[src/rtl/pipe_pkg.sv]
// rtl/pipe_pkg.sv - shared types and constants for pipeline stage registers
package pipe_pkg;

    typedef enum logic [1:0] {
        ST_EMPTY = 2'd0,
        ST_FULL  = 2'd1,
        ST_SKID  = 2'd2
    } stage_state_e;

    typedef struct packed {
        logic [31:0] pc;
        logic [31:0] instr;
    } if_id_payload_t;

    localparam logic [31:0]    NOP_INSTR = 32'h0000_0013;
    localparam logic [31:0]    NOP_PC    = 32'h0000_0000;
    localparam if_id_payload_t IF_ID_NOP = '{pc: NOP_PC, instr: NOP_INSTR};

    // State encoding is chosen so that it equals the number of held entries.
    function automatic logic [1:0] state_occupancy(stage_state_e s);
        return 2'(s);
    endfunction

endpackage

[src/rtl/pipe_stage_skid_reg_if.sv]
// rtl/pipe_stage_skid_reg_if.sv - upstream/downstream valid-ready handshake bundle
interface pipe_stage_skid_reg_if #(
    parameter int DATA_W = 64
);
    logic              in_valid;
    logic              in_ready;
    logic [DATA_W-1:0] in_data;
    logic              out_valid;
    logic              out_ready;
    logic [DATA_W-1:0] out_data;

    modport slave (
        input  in_valid, in_data, out_ready,
        output in_ready, out_valid, out_data
    );

    modport master (
        output in_valid, in_data, out_ready,
        input  in_ready, out_valid, out_data
    );
endinterface

[src/rtl/sat_counter.sv]
// rtl/sat_counter.sv - saturating up-counter with enable and synchronous clear
module sat_counter #(
    parameter int W = 16
) (
    input  logic         clk,
    input  logic         rst,
    input  logic         en,
    input  logic         clr,
    output logic [W-1:0] cnt
);
    logic [W-1:0] cnt_q;
    logic [W-1:0] cnt_d;

    always_comb begin
        cnt_d = cnt_q;
        if (clr) begin
            cnt_d = '0;
        end else if (en && (cnt_q != {W{1'b1}})) begin
            cnt_d = cnt_q + 1'b1;
        end
    end

    always_ff @(posedge clk or posedge rst) begin
        if (rst) begin
            cnt_q <= '0;
        end else begin
            cnt_q <= cnt_d;
        end
    end

    assign cnt = cnt_q;
endmodule

[src/rtl/pipe_stage_skid_reg.sv]
// rtl/pipe_stage_skid_reg.sv - valid/ready pipeline register with optional skid entry
module pipe_stage_skid_reg
    import pipe_pkg::*;
#(
    parameter int                DATA_W    = 64,
    parameter logic [DATA_W-1:0] NOP_VALUE = {DATA_W{1'b0}},
    parameter int                SKID_EN   = 1,
    parameter int                CNT_W     = 16
) (
    input  logic                  clk,
    input  logic                  rst,
    input  logic                  flush,
    input  logic                  freeze,
    pipe_stage_skid_reg_if.slave  bus,
    output logic [1:0]            occupancy,
    output logic [CNT_W-1:0]      stall_cnt
);
    stage_state_e      state_q, state_d;
    logic [DATA_W-1:0] main_q, main_d;
    logic [DATA_W-1:0] skid_q, skid_d;

    logic in_ready;
    logic out_valid;
    logic in_fire;
    logic out_fire;

    always_ff @(posedge clk or posedge rst) begin
        if (rst) begin
            state_q <= ST_EMPTY;
            main_q  <= NOP_VALUE;
            skid_q  <= NOP_VALUE;
        end else begin
            state_q <= state_d;
            main_q  <= main_d;
            skid_q  <= skid_d;
        end
    end

    // main_q is forced back to NOP_VALUE whenever the stage drains, so out_data
    // needs no output mux.
    always_comb begin
        state_d = state_q;
        main_d  = main_q;
        skid_d  = skid_q;
        if (flush) begin
            state_d = ST_EMPTY;
            main_d  = NOP_VALUE;
            skid_d  = NOP_VALUE;
        end else if (!freeze) begin
            case (state_q)
                ST_EMPTY: begin
                    if (in_fire) begin
                        state_d = ST_FULL;
                        main_d  = bus.in_data;
                    end
                end
                ST_FULL: begin
                    if (in_fire && out_fire) begin
                        main_d = bus.in_data;
                    end else if (in_fire) begin
                        state_d = ST_SKID;
                        skid_d  = bus.in_data;
                    end else if (out_fire) begin
                        state_d = ST_EMPTY;
                        main_d  = NOP_VALUE;
                    end
                end
                ST_SKID: begin
                    if (out_fire) begin
                        state_d = ST_FULL;
                        main_d  = skid_q;
                        skid_d  = NOP_VALUE;
                    end
                end
                default: begin
                    state_d = ST_EMPTY;
                    main_d  = NOP_VALUE;
                    skid_d  = NOP_VALUE;
                end
            endcase
        end
    end

    // With the skid entry, in_ready depends only on state and freeze, which
    // keeps out_ready off the upstream timing path.
    always_comb begin
        out_valid = (state_q != ST_EMPTY);
        if (freeze) begin
            in_ready = 1'b0;
        end else if (SKID_EN != 0) begin
            in_ready = (state_q != ST_SKID);
        end else begin
            in_ready = !out_valid || bus.out_ready;
        end
        in_fire  = bus.in_valid && in_ready;
        out_fire = out_valid && bus.out_ready && !freeze;
    end

    assign bus.in_ready  = in_ready;
    assign bus.out_valid = out_valid;
    assign bus.out_data  = main_q;
    assign occupancy     = state_occupancy(state_q);

    sat_counter #(
        .W (CNT_W)
    ) u_stall_cnt (
        .clk (clk),
        .rst (rst),
        .en  (out_valid && !bus.out_ready && !freeze),
        .clr (1'b0),
        .cnt (stall_cnt)
    );
endmodule

[src/flat_wrapper.sv]
// flat-port wrapper written by rule: the top's interface ports become plain ports
module pipe_stage_skid_reg_flat import pipe_pkg::*;
#(
    parameter int                DATA_W    = 64,
    parameter logic [DATA_W-1:0] NOP_VALUE = {DATA_W{1'b0}},
    parameter int                SKID_EN   = 1,
    parameter int                CNT_W     = 16
)
  (clk, rst, flush, freeze, occupancy, stall_cnt, bus_in_valid, bus_in_data, bus_out_ready, bus_in_ready, bus_out_valid, bus_out_data);
  pipe_stage_skid_reg_if #(.DATA_W(DATA_W)) bus_i ();
  input  logic clk;
  input  logic rst;
  input  logic flush;
  input  logic freeze;
  output logic [1:0] occupancy;
  output logic [CNT_W-1:0] stall_cnt;
  input wire logic [$bits(bus_i.in_valid)-1:0] bus_in_valid;
  input wire logic [$bits(bus_i.in_data)-1:0] bus_in_data;
  input wire logic [$bits(bus_i.out_ready)-1:0] bus_out_ready;
  output wire logic [$bits(bus_i.in_ready)-1:0] bus_in_ready;
  output wire logic [$bits(bus_i.out_valid)-1:0] bus_out_valid;
  output wire logic [$bits(bus_i.out_data)-1:0] bus_out_data;
  assign bus_i.in_valid = bus_in_valid;
  assign bus_i.in_data = bus_in_data;
  assign bus_i.out_ready = bus_out_ready;
  assign bus_in_ready = bus_i.in_ready;
  assign bus_out_valid = bus_i.out_valid;
  assign bus_out_data = bus_i.out_data;
  pipe_stage_skid_reg #(.DATA_W(DATA_W), .NOP_VALUE(NOP_VALUE), .SKID_EN(SKID_EN), .CNT_W(CNT_W)) u_core (.clk(clk), .rst(rst), .flush(flush), .freeze(freeze), .bus(bus_i), .occupancy(occupancy), .stall_cnt(stall_cnt));
endmodule
[config.mk]
export PLATFORM = asap7
export DESIGN_NAME = pipe_stage_skid_reg_flat
export DESIGN_NICKNAME = d
export VERILOG_FILES = /design/src/rtl/pipe_pkg.sv /design/src/rtl/pipe_stage_skid_reg_if.sv /design/src/rtl/sat_counter.sv /design/src/rtl/pipe_stage_skid_reg.sv /design/src/flat_wrapper.sv
export SDC_FILE = /design/constraint.sdc
export NUM_CORES = 1
export LEC_CHECK = 0
export BUFFER_PORTS_ARGS = -buffer_cell BUFx2_ASAP7_75t_R
export CORE_UTILIZATION = 59
export CORNER = WC
export CTS_BUF_LIST = BUFx4_ASAP7_75t_R
export DETAILED_ROUTE_END_ITERATION = 8
export GPL_TIMING_DRIVEN = 0
export PLACE_DENSITY = 0.92
export SLEW_MARGIN = 0
export SYNTH_ARGS = -nofsm -noshare
export SYNTH_HDL_FRONTEND = slang
export SYNTH_HIERARCHICAL = 1
export SYNTH_MINIMUM_KEEP_SIZE = 0
export SYNTH_SLANG_ARGS = --single-unit
[constraint.sdc]
# times in ps, capacitances in fF
create_clock -name clk -period 875 [get_ports clk]
set_clock_uncertainty 10 [all_clocks]
set_input_delay 87.5 -clock clk [delete_from_list [all_inputs] [get_ports clk]]
set_output_delay 87.5 -clock clk [all_outputs]
set_load 5 [all_outputs]
==> flow_summary_export.csv <==
group,metric,value,unit
timing,setup_violations,0,
die,initial_core_util,0.6011,
synth,synth_compound_area_frac,0.2972,
routing,drtPass1Iterations,4,
cts,cts-root-buf,"BUFx4",
cts,cts_tree,"built",
synth,synth_comb_area_leader,"compound AO/OA/AOI/OAI gates",
power,p_per_area,1869,nW/um^2
timing,report.final.slew_viol_count,0,
setup_path,cp.arrival,727,ps
setup_path,r2r_start,"u_core/occupancy[1]",
synth,synth_cells,930,
synth,synthXorXnorAreaFrac,0.004965,
setup_path,path_buf_inv,6,
grt,grt_usage,0.1268,
timing,post-route-period-util,0.7484,
layout,syn2layout_area_growth,18.96,%
die,die_x,16.80,um
synth,syn-cell-area,129.2,um^2
die,dieArea,282.2,um^2
timing,hold_viol,0,
grt,grt_max_degree,41,
cts,numCtsBuffers,17,
status,status,"finished clean",
layout,utilization,0.7151,
setup_path,worst_setup_path_end_kind,"register",
synth,synth-adder-area-share,0,
timing,fin_crit,654.9,ps
timing,timing.fmax,1527,MHz
cts,htreeDepth,4,
layout,nets,1322,
power,p_leak,1.657,uW
setup_path,startpoint,"u_core/occupancy[1]",
setup_path,crit_family,"buffers and inverters",
grt,grt_pass1_vias,9513,
cts,cts_resized,0,
grt,gr-total-overflow,0,
die,die_h,16.80,um
routing,avgViaCountPerCell,7.746,
timing,rsz0062_at_grt,"false",
synth,synthSimpleGateAreaFrac,0.1284,
layout,fill_cells,1081,
placement,port_buffers,153,
setup_path,crit_type,"reg -> reg",
setup_path,startpoint_type,"register",
routing,ant_nets,0,
timing,setup_ws,220.1,ps
cts,clkTransAtPathRegs,36,ps
placement,routabilityCongestion,0.5876,
routing,route.vias.total,10630,
timing,tns,0,ps
routing,drc_errors,0,
synth,yosysSeqAreaShare,0.4283,
power,ir_drop,791.7,uV
cts,clock_latency,110,ps
synth,syn_area_per_cell,0.1389,um^2
die,fp.coreArea,214.9,um^2
die,rows,54,
setup_path,rrSetupSlack,220,ps
routing,drt_wl_total,2987,um
setup_path,path_cells,"BUFx12f, BUFx12f, BUFx2, NAND2x1, AND3x1, INVx1, OR3x1, AO21x1, BUFx3, OAI21x1, OA211x2, BUFx2",
cts,clock-sinks,146,
worst_hold_path,hold_class,"in -> async",
die,ios,154,
run,maxCapViolations,0,
timing,tightest_slew,201.8,ps
synth,ys_ff_latch,146,
layout,n_antenna_cell,0,
timing,slew_headroom,0.3693,
timing,worst_hold_slack,9.690,ps
routing,routedWlPerCell,2.177,um
layout,layout.area.seq,55.35,um^2
placement,preCtsSetupSlack,237.5,ps
layout,drive_gt1_frac,0.3536,
setup_path,slowest_stage,"DFFASRHQNx1",
setup_path,cp_max_fo,10,
cts,cts_max_path_buffers,2,
power,finalPower,287.3,uW
layout,multiInputGateArea,55.64,um^2
synth,synth_cell_types,35,
setup_path,cp.required,947,ps
setup_path,cp_slowest_stage_delay,127,ps
routing,drt_iter0_markers,392,
placement,dp_hpwl,2187,um
synth,yosys_warnings,34,
cts,cts_setup_buffers,0,
grt,grt_pass1_wl,4680,um
[kinds of logic (layout without fill, tap and decap cells)]
family / Yosys count / in the layout
AO/OA/AOI/OAI: 355 / 355
buffers and inverters: 257 / 445
AND/OR/NAND/NOR: 165 / 165
flip-flops: 146 / 146
XOR/XNOR: 4 / 4
other: 3 / 149
[timing repair]
action | CTS | global route
setup endpoints to repair | 0 | 0
hold endpoints to repair | 23 | 0
hold buffers | 1 | 0
[through the flow]
step           cells  cell area, um^2
5_1_grt         1372            153.7
3_5_place_dp    1340            150.9
2_1_floorplan   1076            135.6
4_1_cts         1372            153.7
6_report        1372            153.7
3_3_place_gp    1337            149.9
[where the power goes]
group | switching (uW) | leakage [uW] | internal [uW]
combinational | 54.4 | 1.33 | 37.1
clock | 55.2 | 0.0421 | 32.8
sequential | 2.63 | 0.280 | 104
[layout by cell type, fill, tap and decap left out, types with 5 or more instances in the layout]
cell type	synthesis	layout
BUFx4f	5	5
OA211x2	72	72
BUFx2	60	214
AO21x2	60	60
BUFx4	0	18
INVx1	151	150
OR5x1	65	65
AO32x1	64	64
AND2x2	5	5
AND3x1	7	7
NOR2x1	65	65
AO21x1	78	78
OAI21x1	73	73
TIEHIx1	2	146
DFFASRHQNx1	146	146
INVx2	1	9
BUFx3	19	19
BUFx12f	16	16
OR3x1	8	8
[metal layers]
layer	GRT usage	part of all wire	up-vias	wire, um
M5	0.03904	0.043	2	129
M3	0.2541	0.50	990	1499
M4	0.04172	0.15	135	436
M2	0.2887	0.31	5688	921
M6	0	0	0	0
M7	0	0	-	0
M1	-	-	3813	-
[path summary, 6_finish.rpt]
check                                             to  cells past startpoint
hold reg to reg                    u_core/skid_q[31]                      1
min in group clk                   u_core/skid_q[10]                      4
setup / recovery           u_core/u_stall_cnt/cnt[9]                     12
setup reg to reg           u_core/u_stall_cnt/cnt[9]                     12
max in group asynchronous    u_core/bus.out_data[13]                      5
hold / removal               u_core/bus.out_data[59]                      3
[worst min-delay path: stages]
cell,delay [ps]
BUFx2,23
BUFx2,32
INVx4,36
[registers in the layout, indices dropped and copies added (netlist names)]
register / count
u_core/bus.out_data: 64
u_core/occupancy: 2
u_core/skid_q: 64
u_core/u_stall_cnt/cnt: 16
[cell usage after synthesis (all sizes together)]
library cell / number / area share
AND2: 5 / 0.0034
AND3: 8 / 0.0055
AND4: 2 / 0.0016
AO21: 138 / 0.10
AO22: 1 / 0.0010
AO31: 1 / 0.0018
AO32: 64 / 0.058
AOI21: 2 / 0.0018
AOI211: 1 / 0.0014
BUF: 103 / 0.087
DFFASRHQN: 146 / 0.43
INV: 154 / 0.053
NAND2: 5 / 0.0043
NOR2: 65 / 0.044
NOR3: 1 / 0.0012
OA21: 3 / 0.0024
OA211: 72 / 0.065
OAI21: 73 / 0.066
OR2: 4 / 0.0027
OR3: 8 / 0.0054
OR4: 2 / 0.0016
OR5: 65 / 0.059
TIEHI: 2 / 0.00068
TIELO: 1 / 0.00034
XNOR2: 4 / 0.0050
[final cells by class]
class,instances,share of cell area
Buffer,103,0.07323
Clock buffer,18,0.01195
Clock inverter,13,0.005786
Inverter,154,0.04477
Multi-Input combinational cell,524,0.3620
Sequential cell,146,0.3601
Tap cell,108,0.02049
Tie cell,149,0.04240
Timing Repair Buffer,157,0.07930
No activity file was read; power rests on OpenSTA's default activity.
